**src/rtl/game_lives_multi.sv**
```systemverilog
// game_lives_multi: multi-player lives / damage controller.
// Each player channel tracks its own life count, a timed invulnerability
// window with sprite blink, and extra-life pickups. The top level derives the
// global game-over flag and the arena colour from the per-player state.

module game_lives_player #(
  parameter int LIVES_W       = 3,
  parameter int START_LIVES   = 5,
  parameter int MAX_LIVES     = 7,
  parameter int INVULN_CYCLES = 150000000,
  parameter int BLINK_CYCLES  = 6250000
) (
  input  logic               clk,
  input  logic               reset_n,
  input  logic               hit,
  input  logic               pickup,
  output logic [LIVES_W-1:0] lives,
  output logic               invuln,
  output logic               sprite_en,
  output logic               dead
);
  // A 1-cycle blink period still needs a 1-bit counter.
  localparam int CW = (INVULN_CYCLES > 1) ? $clog2(INVULN_CYCLES) : 1;
  localparam int BW = (BLINK_CYCLES > 1) ? $clog2(BLINK_CYCLES) : 1;

  localparam logic [1:0] ALIVE  = 2'd0;
  localparam logic [1:0] INVULN = 2'd1;
  localparam logic [1:0] DEAD   = 2'd2;

  localparam logic [CW-1:0]      INV_LOAD  = CW'(INVULN_CYCLES - 1);
  localparam logic [CW-1:0]      INV_ONE   = CW'(1);
  localparam logic [BW-1:0]      BLK_LOAD  = BW'(BLINK_CYCLES - 1);
  localparam logic [BW-1:0]      BLK_ONE   = BW'(1);
  localparam logic [LIVES_W-1:0] LIVES_RST = LIVES_W'(START_LIVES);
  localparam logic [LIVES_W-1:0] LIVES_MAX = LIVES_W'(MAX_LIVES);
  localparam logic [LIVES_W-1:0] ONE       = LIVES_W'(1);

  logic [1:0]         state, state_nxt;
  logic [LIVES_W-1:0] lives_q, lives_nxt, lives_inc;
  logic [CW-1:0]      inv_cnt, inv_cnt_nxt;
  logic [BW-1:0]      blk_cnt, blk_cnt_nxt;
  logic               sprite, sprite_nxt;

  // Pickup adds a life but never past MAX_LIVES.
  assign lives_inc = (lives_q >= LIVES_MAX) ? LIVES_MAX : lives_q + ONE;

  // Next-state logic for the ALIVE / INVULN / DEAD machine and its counters.
  always_comb begin
    state_nxt   = state;
    lives_nxt   = lives_q;
    inv_cnt_nxt = inv_cnt;
    blk_cnt_nxt = blk_cnt;
    sprite_nxt  = sprite;
    case (state)
      ALIVE: begin
        sprite_nxt = 1'b1;
        if (hit) begin
          if (pickup || lives_q > ONE) begin
            // A same-cycle pickup cancels the lost life, even on the last one.
            lives_nxt   = pickup ? lives_q : lives_q - ONE;
            state_nxt   = INVULN;
            inv_cnt_nxt = INV_LOAD;
            blk_cnt_nxt = BLK_LOAD;
            sprite_nxt  = 1'b0;
          end else begin
            lives_nxt  = '0;
            state_nxt  = DEAD;
            sprite_nxt = 1'b0;
          end
        end else if (pickup) begin
          lives_nxt = lives_inc;
        end
      end
      INVULN: begin
        // Hits are ignored for the whole window; pickups still count.
        if (pickup) lives_nxt = lives_inc;
        if (inv_cnt == '0) begin
          state_nxt   = ALIVE;
          sprite_nxt  = 1'b1;
          blk_cnt_nxt = '0;
        end else begin
          inv_cnt_nxt = inv_cnt - INV_ONE;
          if (blk_cnt == '0) begin
            sprite_nxt  = ~sprite;
            blk_cnt_nxt = BLK_LOAD;
          end else begin
            blk_cnt_nxt = blk_cnt - BLK_ONE;
          end
        end
      end
      default: begin
        // DEAD (and the unused encoding) is absorbing until reset.
        state_nxt   = DEAD;
        lives_nxt   = '0;
        sprite_nxt  = 1'b0;
        inv_cnt_nxt = '0;
        blk_cnt_nxt = '0;
      end
    endcase
  end

  // State and counter registers; reset also aborts any running window.
  always_ff @(posedge clk) begin
    if (!reset_n) begin
      state   <= ALIVE;
      lives_q <= LIVES_RST;
      inv_cnt <= '0;
      blk_cnt <= '0;
      sprite  <= 1'b1;
    end else begin
      state   <= state_nxt;
      lives_q <= lives_nxt;
      inv_cnt <= inv_cnt_nxt;
      blk_cnt <= blk_cnt_nxt;
      sprite  <= sprite_nxt;
    end
  end

  assign lives     = lives_q;
  assign invuln    = (state == INVULN);
  assign dead      = (state == DEAD);
  assign sprite_en = sprite;

endmodule

module game_lives_multi #(
  parameter int NUM_PLAYERS   = 2,
  parameter int LIVES_W       = 3,
  parameter int START_LIVES   = 5,
  parameter int MAX_LIVES     = 7,
  parameter int INVULN_CYCLES = 150000000,
  parameter int BLINK_CYCLES  = 6250000
) (
  input  logic                           clk,
  input  logic                           reset_n,
  input  logic [NUM_PLAYERS-1:0]         hb_on,
  input  logic                           enemy_on,
  input  logic                           exp_on,
  input  logic [NUM_PLAYERS-1:0]         pickup,
  output logic [NUM_PLAYERS*LIVES_W-1:0] lives,
  output logic [NUM_PLAYERS-1:0]         invuln,
  output logic [NUM_PLAYERS-1:0]         sprite_en,
  output logic [NUM_PLAYERS-1:0]         player_over,
  output logic                           gameover,
  output logic [11:0]                    background_rgb
);
  logic [NUM_PLAYERS-1:0][LIVES_W-1:0] lives_arr;
  logic [NUM_PLAYERS-1:0]              hit;
  logic [LIVES_W-1:0]                  min_lives;
  logic                                any_alive;
  logic [3:0]                          red;

  // A player is hit when its hitbox overlaps any enemy or explosion pixel.
  assign hit = hb_on & {NUM_PLAYERS{enemy_on | exp_on}};

  for (genvar g = 0; g < NUM_PLAYERS; g++) begin : g_pl
    game_lives_player #(
      .LIVES_W      (LIVES_W),
      .START_LIVES  (START_LIVES),
      .MAX_LIVES    (MAX_LIVES),
      .INVULN_CYCLES(INVULN_CYCLES),
      .BLINK_CYCLES (BLINK_CYCLES)
    ) u_pl (
      .clk      (clk),
      .reset_n  (reset_n),
      .hit      (hit[g]),
      .pickup   (pickup[g]),
      .lives    (lives_arr[g]),
      .invuln   (invuln[g]),
      .sprite_en(sprite_en[g]),
      .dead     (player_over[g])
    );
  end

  // Packed array layout already puts player 0 in the LSBs.
  assign lives    = lives_arr;
  assign gameover = &player_over;

  // Lowest life count among players still in the game; 0 once all are out.
  always_comb begin
    min_lives = '0;
    any_alive = 1'b0;
    for (int i = 0; i < NUM_PLAYERS; i++) begin
      if (!player_over[i] && (!any_alive || lives_arr[i] < min_lives)) begin
        min_lives = lives_arr[i];
        any_alive = 1'b1;
      end
    end
  end

  // Red intensity follows the weakest surviving player, clamped to a nibble.
  always_comb begin
    if (32'(min_lives) > 32'd15) red = 4'hF;
    else                         red = 4'(min_lives);
  end

  assign background_rgb = {red, 8'h00};

endmodule

```
**config.mk**
```make
export PLATFORM = asap7
export DESIGN_NAME = game_lives_multi
export DESIGN_NICKNAME = d
export VERILOG_FILES = /design/src/rtl/game_lives_multi.sv
export SDC_FILE = /design/constraint.sdc
export NUM_CORES = 1
export LEC_CHECK = 0
export ABC_AREA = 1
export BUFFER_PORTS_ARGS = -buffer_cell BUFx2_ASAP7_75t_R
export CAP_MARGIN = 30
export CORE_MARGIN = 1.5
export CORE_UTILIZATION = 35
export CORNER = TC
export CTS_BUF_LIST = BUFx8_ASAP7_75t_R
export DETAILED_ROUTE_END_ITERATION = 10
export GPL_ROUTABILITY_DRIVEN = 0
export PLACE_DENSITY = 0.55
export SLEW_MARGIN = 15
export SYNTH_ARGS = -nofsm -noshare
export SYNTH_HDL_FRONTEND = slang
export SYNTH_SLANG_ARGS = --single-unit
```
**constraint.sdc**
```tcl
# times in ps, capacitances in fF
create_clock -name clk -period 875 [get_ports clk]
set_input_delay 175 -clock clk [delete_from_list [all_inputs] [get_ports clk]]
set_output_delay 175 -clock clk [all_outputs]
set_load 1 [all_outputs]
```
==> results of run 1 <==
[flip-flops by register name (all words and copies together) (netlist names)]
signal and flops:
g_pl.u_pl.inv_cnt 56, g_pl.u_pl.blk_cnt 46, g_pl.u_pl.lives 6, g_pl.u_pl.state 4, g_pl.u_pl.sprite_en 2
[how the worst max path moves through the flow]
stage | startpoint | end | slack (ps) | depth (start not counted)
floorplan | g_pl[0].u_pl.state[1] | background_rgb[10] | 439 | 9
global placement | reset_n | g_pl[0].u_pl.inv_cnt[14] | 348 | 5
detailed placement | g_pl[0].u_pl.state[1] | g_pl[0].u_pl.inv_cnt[10] | 345 | 8
CTS | g_pl[0].u_pl.state[1] | background_rgb[10] | 323 | 10
global route | g_pl[0].u_pl.state[1] | background_rgb[10] | 305 | 10
finish | g_pl[0].u_pl.state[1] | background_rgb[10] | 330 | 10
[cell families after synthesis]
group / count (synthesis) / synth area share (%)
buffers and inverters: 134 / 7.170
other: 1 / 0.03774
xor gates and xnor gates: 38 / 5.258
and+or+nand+nor: 416 / 34.18
DFF: 114 / 28.68
AOI/OAI and AO/OA: 264 / 24.68
[layer usage]
metal	routed length (um)	vias to the layer above
M2	969	4114
M4	96	27
M6	0	0
M5	29	0
M7	0	-
M3	1037	186
M1	-	3171
[cells in the final DEF (no fill, tap or decap), types with 5 or more instances in the layout]
master | netlist | layout
AOI21x1 | 73 | 73
BUFx2 | 34 | 23
INVx1 | 76 | 75
OR3x1 | 17 | 17
AND2x2 | 30 | 30
NAND3x1 | 22 | 22
AOI211x1 | 10 | 10
OA21x2 | 26 | 26
NAND2x1 | 136 | 136
BUFx8 | 0 | 17
XOR2x2 | 28 | 28
OR2x2 | 15 | 15
AND4x1 | 13 | 13
NAND2x2 | 11 | 11
OAI21x1 | 35 | 35
INVx4 | 0 | 7
XNOR2x2 | 10 | 10
INVx2 | 6 | 9
NOR2x1 | 132 | 132
TIELOx1 | 1 | 9
NOR2x2 | 8 | 8
DFFHQNx1 | 114 | 114
AOI221x1 | 8 | 8
INVx3 | 4 | 5
AO21x1 | 108 | 108
AND3x1 | 26 | 26
[area by class of cell]
type	instances	area, um^2
flip-flops and latches	114	33.24
clock inverters	15	1.545
fillers	1617	201.0
multi-input cells	718	74.31
well taps	132	3.849
tie cells	9	0.3937
repair buffers	27	2.027
inverters	86	3.980
clock buffers	17	2.974
[Yosys cell counts]
library cell	n	area share (%)
XOR2x2	28	3.9
AND3x1	26	2.0
AND4x1	13	1.1
NOR3x1	4	0.55
BUFx2	34	2.1
NOR2x1	132	10
NAND3x1	22	3.0
OAI22x1	1	0.13
OA211x2	2	0.20
NAND2x1	136	10
BUFx6f	4	0.50
OR3x1	17	1.3
AOI211x1	10	1.5
NAND2x2	11	1.4
OA21x2	26	2.3
AND2x2	30	2.3
INVx3	4	0.25
XNOR2x2	10	1.4
OR2x2	15	1.1
NOR2x2	8	1.0
BUFx4f	2	0.20
BUFx12f	2	0.45
DFFHQNx1	114	29
INVx1	76	2.9
AO21x1	108	8.2
OAI21x1	35	3.5
TIELOx1	1	0.038
AOI21x1	73	7.3
AOI221x1	8	1.4
AOI22x1	1	0.13
INVx2	6	0.30
AND3x2	2	0.18
BUFx3	6	0.45
[worst max-delay path: stages, from the launching register on]
cell and delay (ps):
DFFHQNx1 74, INVx1 38, NAND2x1 28, AND2x2 28
INVx1 15, OAI22x1 16, AOI21x1 16, NOR2x1 30
NAND2x1 25, OAI21x1 13, BUFx2 23
[power breakdown]
part | internal [W] | total, W | switching [W]
logic | 0.0000903 | 0.000216 | 0.000125
registers | 0.000184 | 0.000210 | 0.0000263
clock network | 0.0000740 | 0.000148 | 0.0000744
total | 0.000348 | 0.000574 | 0.000226
[per-stage QoR]
step	utilization (%)	std cells	cell area, um^2
5_1_grt	37.83	1118	122.3
3_3_place_gp	36.44	1086	117.8
3_5_place_dp	36.44	1086	117.8
6_report	37.83	1118	122.3
4_1_cts	37.83	1118	122.3
2_1_floorplan	-	975	116.3
==> flow_summary.yaml, run 1 <==
status:
  status: "completed"
clock_tree:
  clock_sinks: 114
  clock-root-buffer: "BUFx8"
  cts_tree: "done"
  clk_pin_slew_ps: 16
  cts_max_level: 4
  cts_setup_buffers: 0
  numCtsBuffers: 17
  post_cts_resized: 0
  clock_latency_ps: 65
  postCtsHoldBufs: 0
  cts.path.max_buffers: 2
sta:
  min_period_ps: 545.5
  fin_crit_sh_pct: 62.34
  hold_slack_ps: 63.25
  fmax_mhz: 1833
  skew_ps: 4.814
  drv_slew: 0
  rsz0062_at_grt: "no"
  hold_viol: 0
  fin_tns_setup_ps: 0
  setup_ws_ps: 329.5
  worst_slew_pin_slew_ps: 162.4
  slew-limit-headroom_pct: 49.25
  finalSetupViolations: 0
drt:
  wl_per_cell_um: 1.908
  drc: 0
  vias: 7498
  antenna_left: 0
  first_pass_iters: 3
  dr.first_iter.drc_count: 89
  post_drt_via_cell_ratio: 6.707
  wl_um: 2133
global_route:
  grt_pass1_wl_um: 3493
  track_usage_pct: 5.880
  top_usage_layer: "M2"
  grt_max_degree: 45
  grtUsagem4_pct: 1.459
  gr-total-overflow: 0
  gr-usage-m3_pct: 11.58
  grt.m2_usage_pct: 14.10
  grt_pass1_vias: 7150
die:
  num_io_pins: 33
  initial_core_util_pct: 35.85
  rows: 66
  die_h_um: 21.20
  fp.coreArea_um2: 323.3
  die_x_um: 21.20
  die_area_um2: 449.4
setup_path:
  path_max_fanout: 6
  endpoint_kind: "output pin"
  cp.arrival_ps: 370
  crit_required_ps: 700
  r2r_end: "g_pl[0].u_pl.inv_cnt[11]"
  reg2reg_from: "g_pl[0].u_pl.state[1]"
  r2r_cells: 8
  critPathKind: "reg -> out"
  startpoint_type: "flip-flop"
  rrSetupSlack_ps: 344
yosys:
  ys_ff_latch: 114
  synth.avg_cell_area_um2: 0.1199
  netlist_instances: 967
  synthesis.area_um2: 115.9
  ys_types: 33
  yosysWarnings: 1
  yosysSeqAreaShare_pct: 28.68
cells_and_area:
  area_growth_pct: 5.534
  drive_gt1_share_pct: 20.49
  layout.nets: 981
  n_antenna_cell: 0
power:
  irDropWorstVdd_mv: 1.096
  p_leak_nw: 95.92
  power_w: 0.0005741
  powerDensity_nw_per_um2: 4693
place:
  portBuffers: 23
  dp_slack_ps: 345.3
  dpl.hpwl_um: 1490
min_path:
  worstHoldStart: "g_pl[1].u_pl.sprite_en"
  worstHoldEndpoint: "g_pl[1].u_pl.sprite_en"
  min_path_type: "reg -> reg"
  whs_path_depth: 2
run:
  maxCapViolCount: 0
(Power assumes the default switching activity.)
==> run 2, diff against run 1 <==
==> constraint.sdc (replaced) <==
# times in ps, capacitances in fF
create_clock -name clk -period 552 [get_ports clk]
set_input_delay 110.4 -clock clk [delete_from_list [all_inputs] [get_ports clk]]
set_output_delay 110.4 -clock clk [all_outputs]
set_load 1 [all_outputs]
==> flow_summary.yaml, run 2 (synthesized netlist as in run 1, its figures left out) <==
clock_tree:
  clock_latency_ps: 63
  cts_max_level: 4
  cts.path.max_buffers: 2
  postCtsHoldBufs: 0
  clock-root-buffer: "BUFx8"
  post_cts_resized: 0
  cts_tree: "done"
  numCtsBuffers: 17
  clock_sinks: 114
  cts_setup_buffers: 0
  clk_pin_slew_ps: 15
sta:
  hold_viol: 0
  drv_slew: 0
  worst_slew_pin_slew_ps: 146.9
  fmax_mhz: 2086
  min_period_ps: 479.4
  hold_slack_ps: 63.08
  rsz0062_at_grt: "no"
  skew_ps: 4.687
  fin_crit_sh_pct: 86.85
  slew-limit-headroom_pct: 54.09
  fin_tns_setup_ps: 0
  finalSetupViolations: 0
cells_and_area:
  n_antenna_cell: 0
  largest_reg_flops: 56
  final_cell_mix: "NAND2x1, NOR2x1, DFFHQNx1, AO21x1, INVx1"
  seqCellArea_um2: 33.24
  fin_area_um2: 122.7
  largest-register: "g_pl.u_pl.inv_cnt"
  fillers: 1646
  area_growth_pct: 5.874
  layout.nets: 985
  multi_input_area_um2: 74.31
  layout_commonest_cell: "NAND2x1"
  drive_gt1_share_pct: 20.73
run:
  maxCapViolCount: 0
place:
  portBuffers: 23
  dpl-instance-area_um2: 118.2
  dpl.hpwl_um: 1487
setup_path:
  cp_cell_sequence: "INVx1 > NAND2x1 > AND2x2 > INVx1 > OAI22x1 > AOI21x1 > NOR2x1 > NAND2x1 > OAI21x1 > BUFx2"
  path_max_fanout: 6
  critPathMaxStageDelay_ps: 74
  r2r_cells: 7
  startpoint_type: "flip-flop"
  slowest_stage: "DFFHQNx1"
  endpoint_kind: "output pin"
  cp.arrival_ps: 369
  critPathKind: "reg -> out"
  crit_required_ps: 442
min_path:
  min_path_type: "reg -> reg"
  whs_path_depth: 2
global_route:
  top_usage_layer: "M2"
  gr-total-overflow: 0
  grt_pass1_wl_um: 3467
  grtUsagem4_pct: 1.663
  gr-usage-m3_pct: 11.26
  grt_pass1_vias: 7080
  grt_max_degree: 46
  track_usage_pct: 5.843
  grt.m2_usage_pct: 14.16
power:
  powerDensity_nw_per_um2: 7481
  p_leak_nw: 96.84
  irDropWorstVdd_mv: 1.736
die:
  initial_core_util_pct: 35.85
  rows: 66
  die_h_um: 21.20
  num_io_pins: 33
  die_x_um: 21.20
  fp.coreArea_um2: 323.3
  die_area_um2: 449.4
drt:
  wl_um: 2122
  post_drt_via_cell_ratio: 6.793
  antenna_left: 0
  dr.first_iter.drc_count: 114
  first_pass_iters: 3
  vias: 7615
  drc: 0
  wl_per_cell_um: 1.893
status:
  status: "completed"
==> run 2: cell count changes in the layout (fill, tap and decap cells not counted) <==
| cell | delta |
|---|---|
| INVx6 | -1 |
| BUFx6f | +1 |
| BUFx8 | +5 |
| INVx3 | +4 |
| INVx4 | -5 |
| INVx5 | -3 |
| BUFx3 | +3 |
| CKINVDCx5p33 | -1 |
==> run 2: cell type report <==
type / count / share of cell area, %
Clock inverter: 9 / 0.5346
Clock buffer: 22 / 3.137
Timing Repair Buffer: 31 / 1.984
Tie cell: 9 / 0.3208
Multi-Input combinational cell: 718 / 60.56
Sequential cell: 114 / 27.09
Inverter: 86 / 3.243
Tap cell: 132 / 3.137
==> run 2: where the power goes <==
part	internal, W	switching, W	total (W)
registers	0.000291	0.0000415	0.000333
clock network	0.000140	0.000103	0.000243
logic	0.000144	0.000198	0.000342
total	0.000575	0.000343	0.000918
==> run 2: metal layers <==
| layer | part of all wire (%) | routed length [um] |
|---|---|---|
| M2 | 46 | 969 |
| M3 | 48 | 1010 |
| M4 | 5.3 | 113 |
| M5 | 1.4 | 29 |
| M6 | 0 | 0 |
| M7 | 0 | 0 |
==> run 2: path summary, 6_finish.rpt <==
path / from / end / slack, ps
setup / recovery: g_pl[0].u_pl.state[1] / background_rgb[10] / 73
hold / removal: g_pl[1].u_pl.sprite_en / g_pl[1].u_pl.sprite_en / 63
setup reg to reg: g_pl[0].u_pl.state[1] / g_pl[0].u_pl.inv_cnt[11] / 153
hold reg to reg: g_pl[1].u_pl.sprite_en / g_pl[1].u_pl.sprite_en / 63
==> run 2: through the flow <==
step / worst slack (ps) / power, W / instances / utilization (%)
final: 72.57 / 0.0009181 / 1121 / 37.96
after global routing: 50.64 / 0.0009525 / 1121 / 37.96
after CTS: 70.00 / 0.0009251 / 1121 / 37.96
after detailed placement: 133.0 / 0.0006843 / 1090 / 36.56
after global placement: 135.9 / 0.0006840 / 1090 / 36.56
after floorplan: 180.6 / 0.0006544 / 975 / -
==> run 2: critical path: cells and delay by family (launching register included) <==
family,cells,cell delay (ps)
AO/OA/AOI/OAI,3,45
buffers and inverters,3,76
flip-flops,1,74
AND/OR/NAND/NOR,4,110
==> run 3, diff against run 2 <==
--- a/config.mk
+++ b/config.mk
@@ -18,4 +18,6 @@
 export SLEW_MARGIN = 15
 export SYNTH_ARGS = -nofsm -noshare
 export SYNTH_HDL_FRONTEND = slang
+export SYNTH_HIERARCHICAL = 1
+export SYNTH_MINIMUM_KEEP_SIZE = 0
 export SYNTH_SLANG_ARGS = --single-unit
==> flow_summary.yaml, run 3 <==
clock_tree:
  clk_pin_slew_ps: 17
  clock-root-buffer: "BUFx8"
  cts_setup_buffers: 0
  post_cts_resized: 0
  clock_latency_ps: 65
  cts_tree: "done"
  clock_sinks: 114
  cts_max_level: 4
  numCtsBuffers: 17
  cts.path.max_buffers: 2
  postCtsHoldBufs: 0
yosys:
  synthArstFlopShare_pct: 0
  ys_ff_latch: 114
  synthMostInstantiatedCell: "NAND2x1"
  ys_types: 33
  yosysWarnings: 34
  netlist.area_leader.share_pct: 26.13
  dominantRegCellSynth: "DFFHQNx1"
  synth.avg_cell_area_um2: 0.1157
  netlist_instances: 1100
  synthesis.area_um2: 127.2
  synth_top_area_cell: "DFFHQNx1"
  yosysSeqAreaShare_pct: 26.13
  synth_commonest_cells: "NAND2x1, NOR2x1, DFFHQNx1"
  synth_top_cells_by_area: "DFFHQNx1, NAND2x1, NOR2x1"
sta:
  finalSetupViolations: 0
  skew_ps: 5.296
  fin_crit_sh_pct: 88.53
  min_period_ps: 488.7
  drv_slew: 0
  worst_slew_pin_slew_ps: 123.1
  slew-limit-headroom_pct: 61.52
  fmax_mhz: 2046
  rsz0062_at_grt: "no"
  fin_tns_setup_ps: 0
  hold_viol: 0
  hold_slack_ps: 66.31
place:
  dpl.hpwl_um: 1809
  dpl.cell_count: 1233
  portBuffers: 23
  dpl-instance-area_um2: 130.2
min_path:
  whs_path_depth: 1
  min_path_type: "reg -> reg"
  worstHoldStart: "g_pl[1].u_pl/inv_cnt[19]"
  worstHoldEndpoint: "g_pl[1].u_pl/inv_cnt[19]"
setup_path:
  critPathKind: "reg -> out"
  slowest_stage: "NOR2x1"
  critPathTopFamily: "simple AND/OR/NAND/NOR gates"
  cp_cell_sequence: "BUFx3 > INVx1 > NOR2x1 > NOR2x2 > INVx1 > AOI21x1 > AOI21x1 > OAI21x1 > NAND2x2 > BUFx2"
  startpoint_type: "flip-flop"
  reg2reg_from: "g_pl[1].u_pl/state[0]"
  r2r_cells: 9
  endpoint_kind: "output pin"
  r2r_end: "g_pl[1].u_pl/inv_cnt[26]"
  cp.arrival_ps: 378
  critPathMaxStageDelay_ps: 58
  path_max_fanout: 11
  crit_buf_inv: 4
  crit_required_ps: 442
  rrSetupSlack_ps: 134
drt:
  drc: 0
  wl_per_cell_um: 1.956
  dr.first_iter.drc_count: 91
  antenna_left: 0
  post_drt_via_cell_ratio: 6.730
  wl_um: 2473
  vias: 8507
  first_pass_iters: 3
power:
  power_frac_clock_pct: 23.2
  power_w: 0.0009859
  p_sw_w: 0.0004141
  combPwrFrac_pct: 42.8
  p_int_w: 0.0005716
  seq_power_share_pct: 34.1
  p_leak_nw: 105.0
  p_sw_share_pct: 42.00
  irDropWorstVdd_mv: 1.928
  powerDensity_nw_per_um2: 7341
cells_and_area:
  layout.nets: 1120
  seqCellArea_um2: 33.24
  multi_input_area_um2: 84.70
  largest-register: "g_pl.u_pl/inv_cnt"
  largest_reg_flops: 56
  fin_area_um2: 134.3
  layout_commonest_cell: "NAND2x1"
  final_cell_mix: "NAND2x1, NOR2x1, DFFHQNx1, AOI21x1, INVx1"
  fillers: 1819
  n_antenna_cell: 0
  final_cells: 1264
  drive_gt1_share_pct: 19.40
  area_growth_pct: 5.545
die:
  die_x_um: 22.07
  initial_core_util_pct: 35.42
  num_io_pins: 33
  rows: 70
  fp.coreArea_um2: 359.3
  die_h_um: 22.07
  die_area_um2: 486.9
global_route:
  track_usage_pct: 6.389
  grt_pass1_vias: 8071
  gr-total-overflow: 0
  grt_pass1_wl_um: 4019
  grt_max_degree: 31
status:
  status: "completed"
run:
  maxCapViolCount: 0
==> run 3: changes by cell type after synthesis, moves of 12 or more <==
cell and change:
AOI21x1 +28, INVx1 +21, NOR2x1 +12, NAND2x1 +83
AO21x1 -23, OR2x2 -12
==> run 3: cell families after synthesis <==
| logic type | count (synthesis) | share of synthesized area (%) |
|---|---|---|
| AO/OA/AOI/OAI | 271 | 22.91 |
| XOR/XNOR | 31 | 3.907 |
| buffers and inverters | 160 | 7.276 |
| flip-flops | 114 | 26.13 |
| other | 1 | 0.03438 |
| AND/OR/NAND/NOR | 523 | 39.75 |
==> run 3: cell type report <==
cell class	count	area share, %
sequential	114	24.75
tie	9	0.2931
inverter	111	3.800
tap	140	3.040
clock inverter	14	0.8251
clock buffer	17	2.215
multi-input combinational	825	63.07
timing repair buffer	34	2.008
==> run 3: metal layers <==
metal	share of wire, %	GRT usage, %	routed length (um)
M2	47	15.54	1153
M3	48	12.53	1179
M4	4.0	1.449	100
M5	1.6	1.551	40
M6	0	0	0
M7	0	0	0
==> run 3: worst max-delay path by stage <==
stage	startpoint	to	cells after the start
after floorplan	g_pl[0].u_pl/state[0]	background_rgb[8]	9
after global placement	g_pl[0].u_pl/state[0]	background_rgb[8]	10
after detailed placement	g_pl[0].u_pl/state[0]	background_rgb[8]	10
after CTS	g_pl[0].u_pl/state[0]	background_rgb[8]	10
after global routing	g_pl[0].u_pl/state[0]	background_rgb[8]	10
final	g_pl[0].u_pl/state[0]	background_rgb[8]	10
==> run 3: power groups by stage <==
| stage | Clock, W | Combinational (W) | Sequential (W) |
|---|---|---|---|
| floorplan | 0 | 0.000393 | 0.000333 |
| CTS | 0.000232 | 0.000425 | 0.000336 |
| global route | 0.000241 | 0.000446 | 0.000339 |
| finish | 0.000228 | 0.000422 | 0.000336 |
| detailed placement | 0 | 0.000423 | 0.000343 |
| global placement | 0 | 0.000423 | 0.000344 |
==> run 3: per-stage QoR <==
step | utilization (%) | setup slack, ps
global route | 37.38 | 35.81
floorplan | - | 182.0
CTS | 37.38 | 55.44
global placement | 36.25 | 132.1
detailed placement | 36.25 | 128.5
finish | 37.38 | 63.34
==> run 3: worst reg2reg max path, stage delays in order, from the launching register on <==
cell,delay [ps]
DFFHQNx1,85
AND2x2,64
INVx2,64
NOR2x1,32
INVx1,25
OAI21x1,19
BUFx3,58
OAI21x1,33
NAND2x1,14
NOR2x1,11
